==> src/rtl/seven_seg_scroller.sv <==
// Scrolls a buffered message of 3-bit symbol codes right-to-left across N_DIGITS seven-segment digits.
// Build macro SEVEN_SEG_SCROLLER_LOOP_EN: when defined, passes repeat until stop_i instead of returning to IDLE.
module seven_seg_scroller #(
    parameter int STEP_CYCLES = 12_500_000,
    parameter int MSG_LEN     = 8,
    parameter int N_DIGITS    = 6
) (
    input  logic                    clk_i,
    input  logic                    rst_i,
    input  logic                    wr_valid_i,
    input  logic [2:0]              wr_code_i,
    output logic                    wr_ready_o,
    input  logic                    clr_i,
    input  logic                    start_i,
    input  logic                    stop_i,
    output logic                    busy_o,
    output logic                    done_o,
    output logic [3*N_DIGITS-1:0]   code_o,
    output logic [N_DIGITS-1:0]     blank_o
);
    localparam int LW = $clog2(MSG_LEN + N_DIGITS + 1);
    localparam int IW = (MSG_LEN > 1) ? $clog2(MSG_LEN) : 1;
    localparam int CW = (STEP_CYCLES > 1) ? $clog2(STEP_CYCLES) : 1;
    localparam logic [LW-1:0] MSG_LEN_L  = LW'(MSG_LEN);
    localparam logic [LW-1:0] LAST_OFS_L = LW'(N_DIGITS - 1);
    localparam logic [LW-1:0] ONE_L      = LW'(1);
    localparam logic [CW-1:0] CNT_LAST_L = CW'(STEP_CYCLES - 1);
    localparam logic [CW-1:0] CNT_ONE_L  = CW'(1);

    typedef enum logic [0:0] {
        ST_IDLE   = 1'b0,
        ST_SCROLL = 1'b1
    } state_t;

    state_t                     r_state;
    state_t                     w_state_nx;
    logic [LW-1:0]              r_len;
    logic [LW-1:0]              w_len_nx;
    logic [LW-1:0]              w_len_base;
    logic [2:0]                 r_buf [MSG_LEN];
    logic [2:0]                 w_buf_nx [MSG_LEN];
    logic [LW-1:0]              r_step;
    logic [LW-1:0]              w_step_nx;
    logic [CW-1:0]              r_cnt;
    logic [CW-1:0]              w_cnt_nx;
    logic [3*N_DIGITS-1:0]      r_code;
    logic [3*N_DIGITS-1:0]      w_code_nx;
    logic [N_DIGITS-1:0]        r_blank;
    logic [N_DIGITS-1:0]        w_blank_nx;
    logic                       r_busy;
    logic                       r_done;
    logic                       w_done_nx;
    logic                       w_wr_acc;
    logic [LW-1:0]              w_last_step;
    logic [LW-1:0]              w_last_nx;
    logic [LW-1:0]              w_pos;

    assign wr_ready_o  = (r_state == ST_IDLE) && (r_len < MSG_LEN_L);
    assign w_wr_acc    = wr_valid_i && wr_ready_o;
    assign w_last_step = r_len + LAST_OFS_L;
    assign w_last_nx   = w_len_nx + LAST_OFS_L;
    assign busy_o      = r_busy;
    assign done_o      = r_done;
    assign code_o      = r_code;
    assign blank_o     = r_blank;

    // Next-state logic for the FSM, symbol buffer, step index and step counter
    always_comb begin
        w_state_nx = r_state;
        w_len_nx   = r_len;
        w_len_base = '0;
        w_buf_nx   = r_buf;
        w_step_nx  = r_step;
        w_cnt_nx   = r_cnt;
        case (r_state)
            ST_IDLE: begin
                if (clr_i) begin
                    w_len_base = '0;
                end else begin
                    w_len_base = r_len;
                end
                // A same-cycle clear makes the write land at index 0
                if (w_wr_acc) begin
                    w_buf_nx[w_len_base[IW-1:0]] = wr_code_i;
                    w_len_nx = w_len_base + ONE_L;
                end else begin
                    w_len_nx = w_len_base;
                end
                if (start_i && !stop_i && (w_len_nx != '0)) begin
                    w_state_nx = ST_SCROLL;
                end else begin
                    w_state_nx = ST_IDLE;
                end
                w_step_nx = '0;
                w_cnt_nx  = '0;
            end
            ST_SCROLL: begin
                if (stop_i) begin
                    w_state_nx = ST_IDLE;
                    w_step_nx  = '0;
                    w_cnt_nx   = '0;
                end else if (r_cnt == CNT_LAST_L) begin
                    w_cnt_nx = '0;
                    if (r_step == w_last_step) begin
                        w_step_nx = '0;
`ifdef SEVEN_SEG_SCROLLER_LOOP_EN
                        w_state_nx = ST_SCROLL;
`else
                        w_state_nx = ST_IDLE;
`endif
                    end else begin
                        w_step_nx = r_step + ONE_L;
                    end
                end else begin
                    w_cnt_nx = r_cnt + CNT_ONE_L;
                end
            end
            default: begin
                w_state_nx = ST_IDLE;
                w_step_nx  = '0;
                w_cnt_nx   = '0;
            end
        endcase
    end

    // Display window computed from next-state values so registered outputs line up with the step
    always_comb begin
        w_code_nx  = '0;
        w_blank_nx = '1;
        w_pos      = '0;
        w_done_nx  = 1'b0;
        if (w_state_nx == ST_SCROLL) begin
            for (int k = 0; k < N_DIGITS; k++) begin
                w_pos = w_step_nx - LW'(k);
                if ((w_step_nx >= LW'(k)) && (w_pos < w_len_nx)) begin
                    w_code_nx[3*k +: 3] = w_buf_nx[w_pos[IW-1:0]];
                    w_blank_nx[k]       = 1'b0;
                end else begin
                    w_code_nx[3*k +: 3] = 3'b000;
                    w_blank_nx[k]       = 1'b1;
                end
            end
            w_done_nx = (w_step_nx == w_last_nx) && (w_cnt_nx == CNT_LAST_L);
        end else begin
            w_code_nx  = '0;
            w_blank_nx = '1;
            w_done_nx  = 1'b0;
        end
    end

    // State, buffer and registered outputs
    always_ff @(posedge clk_i) begin
        if (rst_i) begin
            r_state <= ST_IDLE;
            r_len   <= '0;
            r_buf   <= '{default: 3'b000};
            r_step  <= '0;
            r_cnt   <= '0;
            r_code  <= '0;
            r_blank <= '1;
            r_busy  <= 1'b0;
            r_done  <= 1'b0;
        end else begin
            r_state <= w_state_nx;
            r_len   <= w_len_nx;
            r_buf   <= w_buf_nx;
            r_step  <= w_step_nx;
            r_cnt   <= w_cnt_nx;
            r_code  <= w_code_nx;
            r_blank <= w_blank_nx;
            r_busy  <= (w_state_nx == ST_SCROLL);
            r_done  <= w_done_nx;
        end
    end
endmodule
==> config.mk <==
export PLATFORM = ihp-sg13g2
export DESIGN_NAME = seven_seg_scroller
export DESIGN_NICKNAME = d
export VERILOG_FILES = /design/src/rtl/seven_seg_scroller.sv
export SDC_FILE = /design/constraint.sdc
export NUM_CORES = 1
export LEC_CHECK = 0
export BUFFER_PORTS_ARGS = -buffer_cell sg13g2_buf_2
export CAP_MARGIN = 20
export CORE_ASPECT_RATIO = 0.8
export CORE_MARGIN = 25
export CORE_UTILIZATION = 65
export CTS_CLUSTER_SIZE = 8
export DETAILED_ROUTE_END_ITERATION = 10
export PLACE_DENSITY = 0.94
export SYNTH_ARGS = -nofsm -noshare
export SYNTH_HDL_FRONTEND = slang
export SYNTH_SLANG_ARGS = --single-unit
==> constraint.sdc <==
create_clock -name clk_i -period 3.7 [get_ports clk_i]
set_clock_uncertainty 0.05 [all_clocks]
set_input_delay 0.185 -clock clk_i [delete_from_list [all_inputs] [get_ports clk_i]]
set_output_delay 0.185 -clock clk_i [all_outputs]
set_load 0.01 [all_outputs]
# Yosys cells after proc, flatten, opt, wreduce, memory -nomap -nowiden

Index checks and enable logic that the tools add are counted.

Flip-flop bits (word level): 82
Logic and storage cells: 135

Add/sub/neg operators: 10
Order comparisons: 20
Equality and inequality tests: 4
Mux-type cells: 46
Bitwise operators: 15
Reduce and logical (&&, ||, !) cells: 20

Operator list:

| cell                  | count |
|---|---|
| $mux 24               | 4 |
| $bmux 3 s3            | 6 |
| $eq 24x24->1 const B  | 2 |
| $pmux 24 s2           | 1 |
| $mux 3                | 13 |
| $mux 4                | 8 |
| $ge 4x4->1 const B    | 7 |
| $not 3->4             | 7 |
| $add 24x1->24 const B | 1 |
| $bwmux 24             | 1 |
| $lt 4x4->1            | 6 |
| $reduce_or 3->1       | 6 |
| $logic_and 1x1->1     | 11 |
| $mux 1                | 10 |
| $demux 3 s3           | 1 |
| $add 4x1->4 const B   | 2 |
| $add 4x3->4 const B   | 2 |
| $eq 4x4->1            | 2 |
| $ge 4x2->1 const B    | 2 |
| $ge 4x3->1 const B    | 2 |
| $not 1->1             | 8 |
| $pmux 4 s2            | 1 |
| $sub 4x2->4 const B   | 2 |
| $sub 4x3->4 const B   | 2 |
| other kinds (8)       | 8 |

# Longest topological paths before layout

Gate-level depths: netlist of the first run.

Depth after elaboration: 13
Mapped depth: 15

# Least setup slack after synthesis of the first run

OpenSTA, ideal clock, no wires.

Kind: register to register
Start point: reg r_cnt[14]
End point: reg r_code[10], in the netlist code_o[10]
Library setup time: 0.124 ns
Arrival time: 1.631 ns
Required time: 3.526 ns
Path slack: 1.895 ns
Cell stages (with the launch flop): 15
Buffers on the path: 5
Clock period less this slack: 1.805 ns
Path through: dfrbpq_1 > buf_8 > nor4_2 > nand4_1 > buf_4 > or3_2 > buf_8 > buf_8 > buf_4 > nor4_1 > a221oi_1 > a22oi_1 > a21oi_1 > nor4_1 > nor2_1

Longest elaborated chain between the ends: 9
Elaborated cells on any way between the ends: 18

Ends and longest elaborated chain:

| element                                                    | line     | source |
|---|---|---|
| start: declaration                                         | 44       | `logic [CW-1:0] r_cnt;` |
| start signal: assignment                                   | 168      | `r_cnt <= w_cnt_nx;` |
| $eq 24x24->1 *                                             | 102      | `end else if (r_cnt == CNT_LAST_L) begin` |
| $mux 4                                                     | 102      |  |
| $mux 4                                                     | 98       | `if (stop_i) begin` |
| $pmux 4 s2                                                 | 75       | `case (r_state)` |
| $sub 4x2->4                                                | 134      | `w_pos = w_step_nx - LW'(k);` |
| $lt 4x4->1 or $not 3->4 (tied branches)                    | 135, 136 |  |
| $logic_and 1x1->1 or $bmux 3 s3 (tied branches)            | 135, 136 |  |
| $not 1->1 (no source line) or $mux 3 (tied branches)       | --       |  |
| $reduce_or 3->1 (no source line) or $mux 3 (tied branches) | --       |  |
| end signal: assignment                                     | 169      | `r_code <= w_code_nx;` |
| end: declaration                                           | 46       | `logic [3*N_DIGITS-1:0] r_code;` |

Mark *: on every way between the ends. The rest lies on a longest branch, timed or not. The select of a mux whose other input is x is not followed.
A chain may end at the register's enable or synchronous reset.

# Final worst setup path of the first run

Start point: reg r_step[0]
End point: reg r_code[3], in the netlist code_o[3]

Longest elaborated chain between the ends: 10
Elaborated cells on any way between the ends: 21

Ends and longest elaborated chain:

| element                                                    | line     | source |
|---|---|---|
| start: declaration                                         | 42       | `logic [LW-1:0] r_step;` |
| start signal: assignment                                   | 167      | `r_step <= w_step_nx;` |
| $add 4x1->4 or $eq 4x4->1 (tied branches)                  | 112, 104 |  |
| $mux 4                                                     | 104      | `if (r_step == w_last_step) begin` |
| $mux 4                                                     | 102      |  |
| $mux 4                                                     | 98       |  |
| $pmux 4 s2                                                 | 75       |  |
| $sub 4x1->4                                                | 134      |  |
| $lt 4x4->1 or $not 3->4 (tied branches)                    | 135, 136 |  |
| $logic_and 1x1->1 or $bmux 3 s3 (tied branches)            | 135, 136 |  |
| $not 1->1 (no source line) or $mux 3 (tied branches)       | --       |  |
| $reduce_or 3->1 (no source line) or $mux 3 (tied branches) | --       |  |

Several ways; a longest one is shown, not always the timed one. The select of a mux whose other input is x is not followed.

==> results.toml, run 1 <==
[pwr]
leakagePower_nw = 344
ir_drop_v = 0.00784
power_density_mw_per_mm2 = 179
power.total_mw = 2.24

[timing]
max_freq_mhz = 367
maxSlewViolCount = 0
finalCriticalPeriod_ns = 2.73
whs_ns = 0.141
hold_viol = 0
post-route-period-util = 0.737
timing.final.ws_setup_ns = 0.973
setup_tns_ns = 0
slew_headroom = 0.806
tightest_slew_ns = 0.487
finalSetupViolCount = 0
drv_fanout = 1
rsz0062_at_grt = "false"

[final_layout]
layout.nets = 875
area_delta_synth_final_pct = 10.6
diodes = 0
post-route-util = 0.752
stdcell_area_mm2 = 0.0125
layout-drive-gt1-share = 0.0740
stdcell_count = 878

[clock_network]
cts_buffers = 17
cts-resized-gates = 0
clockBufferDepth = 2
postCtsSetupBuffers = 0
cts_hold_buf = 0
cts.sinks = 82
cts_tree = "done"
cts_root_buf = "buf_8"
clk_pin_slew_ns = 0.03
htreeDepth = 4
clock_latency_ns = 0.30

[yosys]
synth_xor_area_frac = 0.0320
synth_compound_area_frac = 0.128
netlist_area_mm2 = 0.0113
ys_types = 37
avgSynthCellArea_um2 = 14.9
synthSimpleGateAreaFrac = 0.285
synthMuxAreaShare = 0.107
synth.area.top_cells = "dfrbpq_1, nor2_1, mux4_1, mux2_1, nand2_1"
synth_top_cell_area_share = 0.355
syn_inst = 761
yosysSeqAreaShare = 0.355
synth_comb_area_leader = "simple AND/OR/NAND/NOR gates"
yosys_register_bits = 82
ys_warn_count = 1
synth_area_leader_cell = "dfrbpq_1"

[detailed_routing]
dr.pass1.iters = 5
drc = 0
vias = 6425
antenna_left = 0
finalWirelength_um = 25500
drt-initial-drc-count = 844
avgRoutedWirePerCell_um = 29.1
vias_per_cell = 7.32

[placed_design]
routabilityCongestion = 0.550
pre_cts_ws_ns = 1.09
dp_hpwl_um = 19500
port_buffers = 35
dpl_cell_area_mm2 = 0.0117
place_inst = 847

[worst_setup_path]
critPathMaxFanout = 8
timing.critical_path.from = "r_step[0]"
cp-end-kind = "register"
reg2reg_slack_ns = 0.97
r2r_cells = 11
required_ns = 3.81
worst_r2r_endpoint = "code_o[3]"
cp.arrival_ns = 2.83
critPathCapture = "code_o[3]"
path_class = "reg2reg"
regToRegStartpoint = "r_step[0]"
cp-start-kind = "register"

[status]
violations = "fanout limit"
outcome = "complete, but fails checks"

[grt]
grt_pass1_wl_um = 39700
antenna_found_initial = 0
first_global_vias = 5936
track_usage = 0.103
grt_remaining_overflow = 0
grt_max_degree = 17

[die]
die_y_um = 168
start_util = 0.680
nWellTaps = 0
core-area_mm2 = 0.0167
ios = 36
num_rows = 30
dieWidth_um = 198
dieArea_mm2 = 0.0332

[min_path]
min_path_type = "in2reg"
min_from = "start_i"

[run]
drv_cap = 0
-- flip-flops by register name, indices dropped and copies added (netlist names) --
register,count
blank_o,6
busy_o,1
code_o,18
done_o,1
r_buf,24
r_cnt,24
r_len,4
r_step,4
-- cells in the mapped netlist (all sizes together) --
library cell / n
or3: 6
mux4: 17
nand3b: 1
and2: 37
nand2: 57
nand4: 15
a21oi: 37
a22oi: 18
nor4: 36
xnor2: 13
xor2: 12
mux2: 31
nand3: 32
and4: 2
a21o: 12
and3: 13
or4: 1
a221oi: 25
nor2: 111
nor2b: 11
o21ai: 43
or2: 6
nand2b: 16
nor3: 18
dfrbpq: 82
tiehi: 1
buf: 82
inv: 26
-- cell families after synthesis --
kind of cell / Yosys count
simple gates: 362
compound gates: 135
buf+inv: 108
flops: 82
mux: 48
xor+xnor: 25
other cells: 1
-- where the power goes --
part	switching (mW)	total [mW]	internal, mW
sequential	0.00272	1.20	1.20
clock	0.303	0.961	0.658
combinational	0.0536	0.0768	0.0231
-- worst min-delay path by stage --
stage / slack (ns) / to / cells after the start
after floorplan: 0.23 / r_cnt[0] / 1
after global placement: 0.25 / r_cnt[0] / 1
after detailed placement: 0.26 / r_cnt[0] / 1
after CTS: 0.13 / busy_o / 4
after global routing: 0.12 / busy_o / 4
final: 0.14 / busy_o / 4
-- metal layers --
metal   part of all wire  global-route usage  routed length [um]  up-vias
Metal5             0.019             0.00242                 487        -
Metal4              0.11             0.00465                2710       59
Metal3              0.46               0.168               11600      592
Metal2              0.42               0.244               10700     2880
Metal1                 -                   -                   -     2894
-- cells in the final DEF (no fill, tap or decap), types with 5 or more instances in the layout --
cell type / synthesis / routed
nor2_1: 109 / 109
nand2_1: 54 / 54
a221oi_1: 25 / 25
nand3_1: 32 / 32
nor2b_1: 11 / 11
buf_16: 0 / 16
nor3_1: 17 / 17
a22oi_1: 18 / 18
and2_1: 37 / 37
a21oi_1: 35 / 35
xnor2_1: 13 / 13
buf_2: 24 / 35
nand2b_1: 16 / 16
dfrbpq_1: 82 / 82
nor4_1: 32 / 32
mux2_1: 31 / 31
and3_1: 13 / 13
a21o_1: 12 / 12
buf_1: 31 / 52
or2_1: 6 / 6
xor2_1: 12 / 12
inv_1: 26 / 40
nand4_1: 15 / 15
or3_1: 5 / 5
tiehi: 1 / 82
o21ai_1: 43 / 43
mux4_1: 17 / 17
-- critical path, stage by stage, from the launching register on --
cell and delay (ns):
dfrbpq_1 0.26, buf_1 0.19, nor2b_1 0.10, mux2_1 0.13, a221oi_1 0.40, buf_1 0.27
o21ai_1 0.12, a221oi_1 0.43, nand3_1 0.19, a221oi_1 0.16, nor2_1 0.13, nor3_1 0.14
-- final cells by class --
cell class	instances	area, um^2
inverters	26	142
repair buffers	87	695
clock buffers	17	749
fillers	665	4130
tie cells	82	595
flip-flops and latches	82	4020
multi-input cells	570	6250
clock inverters	14	76.2
(Power assumes the default switching activity.)
==> run 2, diff against run 1 <==
--- a/config.mk
+++ b/config.mk
@@ -9,10 +9,10 @@
 export CAP_MARGIN = 20
 export CORE_ASPECT_RATIO = 0.8
 export CORE_MARGIN = 25
-export CORE_UTILIZATION = 65
+export CORE_UTILIZATION = 56
 export CTS_CLUSTER_SIZE = 8
 export DETAILED_ROUTE_END_ITERATION = 10
-export PLACE_DENSITY = 0.94
+export PLACE_DENSITY = 0.86
 export SYNTH_ARGS = -nofsm -noshare
 export SYNTH_HDL_FRONTEND = slang
 export SYNTH_SLANG_ARGS = --single-unit
==> constraint.sdc (replaced) <==
create_clock -name clk_i -period 2.2 [get_ports clk_i]
set_clock_uncertainty 0.05 [all_clocks]
set_input_delay 0.11 -clock clk_i [delete_from_list [all_inputs] [get_ports clk_i]]
set_output_delay 0.11 -clock clk_i [all_outputs]
set_load 0.01 [all_outputs]
==> results.toml, run 2 (same netlist as run 1, synthesis figures left out) <==
[status]
outcome = "complete, but fails checks"
violations = "fanout limit"

[detailed_routing]
drc = 0
dr.pass1.iters = 5
vias_per_cell = 6.71
drt-initial-drc-count = 508
vias = 6299
finalWirelength_um = 26000
avgRoutedWirePerCell_um = 27.7
antenna_left = 0

[timing]
maxSlewViolCount = 0
hold_viol = 0
drv_fanout = 1
slew_headroom = 0.847
finalCriticalPeriod_ns = 2.14
max_freq_mhz = 467
post-route-period-util = 0.974
finalSetupViolCount = 0
tightest_slew_ns = 0.384

[worst_setup_path]
critPathMaxFanout = 8
cp-start-kind = "register"
timing.critical_path.from = "r_len[0]"
r2r_cells = 13
required_ns = 2.33
reg2reg_slack_ns = 0.06
regToRegStartpoint = "r_len[0]"
path_class = "reg2reg"
critPathCapture = "code_o[9]"
cp.arrival_ns = 2.27
cp-end-kind = "register"
worst_r2r_endpoint = "code_o[9]"

[clock_network]
htreeDepth = 4
cts_tree = "done"
clock_latency_ns = 0.30
cts_buffers = 17
cts_root_buf = "buf_8"
cts.sinks = 82
clk_pin_slew_ns = 0.03
clockBufferDepth = 2

[placed_design]
port_buffers = 35
dpl_cell_area_mm2 = 0.0121
routabilityCongestion = 0.580
dp_hpwl_um = 19700

[die]
num_rows = 33
core-area_mm2 = 0.0198
die_y_um = 177
dieArea_mm2 = 0.0370
nWellTaps = 0
ios = 36
dieWidth_um = 209
start_util = 0.573

[final_layout]
layout-drive-gt1-share = 0.101
final_cell_mix = "nor2_1, buf_1, dfrbpq_1, tiehi, nand2_1"
area_delta_synth_final_pct = 15.9
stdcell_area_mm2 = 0.0131
layout.nets = 936
layout_commonest_cell = "nor2_1"
diodes = 0
post-route-util = 0.665

[grt]
use_metal3 = 0.156
metal2_usage = 0.210
track_usage = 0.0918
first_global_vias = 6068
use_metal4 = 0.00131
grt_max_degree = 17
antenna_found_initial = 0
grt_most_used_layer = "Metal2"
grt_pass1_wl_um = 39800
grt_remaining_overflow = 0

[min_path]
min_path_type = "in2reg"

[pwr]
power.total_mw = 3.77
ir_drop_v = 0.0181
power_density_mw_per_mm2 = 287
leakagePower_nw = 493

[run]
drv_cap = 0
## run 2: changes by cell type in the layout (fill, tap and decap cells not counted), sizes merged
cell | before | now
buf | 104 | 164
dlygate4sd3 | 0 | 1
## run 2: worst min path at each step
stage | startpoint | end | slack (ns) | cells past startpoint
after floorplan | blank_o[0] | blank_o[0] | 0.23 | 0
after global placement | rst_i | r_step[3] | 0.24 | 2
after detailed placement | rst_i | r_step[3] | 0.25 | 2
after CTS | wr_code_i[1] | r_buf[10] | 0.05 | 5
after global routing | start_i | busy_o | 0.05 | 4
final | wr_code_i[1] | r_buf[10] | 0.07 | 5
## run 2: area by class of cell
class / count / area, um^2
Timing Repair Buffer: 148 / 1240
Inverter: 26 / 142
Fill cell: 924 / 6630
Clock buffer: 17 / 749
Multi-Input combinational cell: 570 / 6310
Clock inverter: 14 / 76.2
Tie cell: 82 / 595
Sequential cell: 82 / 4020
## run 2: where the power goes
group	switching [mW]	internal, mW	total (mW)
clock network	0.514	1.11	1.62
logic	0.0902	0.0415	0.132
registers	0.00440	2.01	2.02
total	0.609	3.16	3.77
## run 2: critical path, stage by stage, from the launching register on
cell	delay (ns)
dfrbpq_1	0.26
nand2_1	0.16
nor3_1	0.13
a221oi_1	0.07
buf_2	0.14
buf_1	0.12
buf_1	0.14
buf_2	0.15
nor4_1	0.22
a221oi_1	0.13
a22oi_1	0.12
a21oi_1	0.10
nor4_2	0.17
nor2_1	0.06
## run 2: layer usage
metal	vias up	share of wire	routed length, um
Metal5	-	0.022	567
Metal2	2818	0.43	11300
Metal3	410	0.46	12100
Metal4	46	0.080	2080
Metal1	3025	-	-
## run 2: what timing repair did
action                                 in CTS  in global routing
hold buffers                                1                  0
resized for setup                           0                 21
endpoints found under the hold margin       1                  0
setup buffers                               0                 13
setup endpoints to repair                   0                 24
## run 2: through the flow
step	hold WS, ns	std cells	setup WS [ns]	setup TNS, ns
finish	0.0701	939	0.0577	0
global route	0.0487	939	-0.0386	-0.0838
CTS	0.0479	926	0.0217	0
detailed placement	0.247	894	0.0348	0
global placement	0.237	894	0.0742	0
floorplan	0.227	842	0.395	0
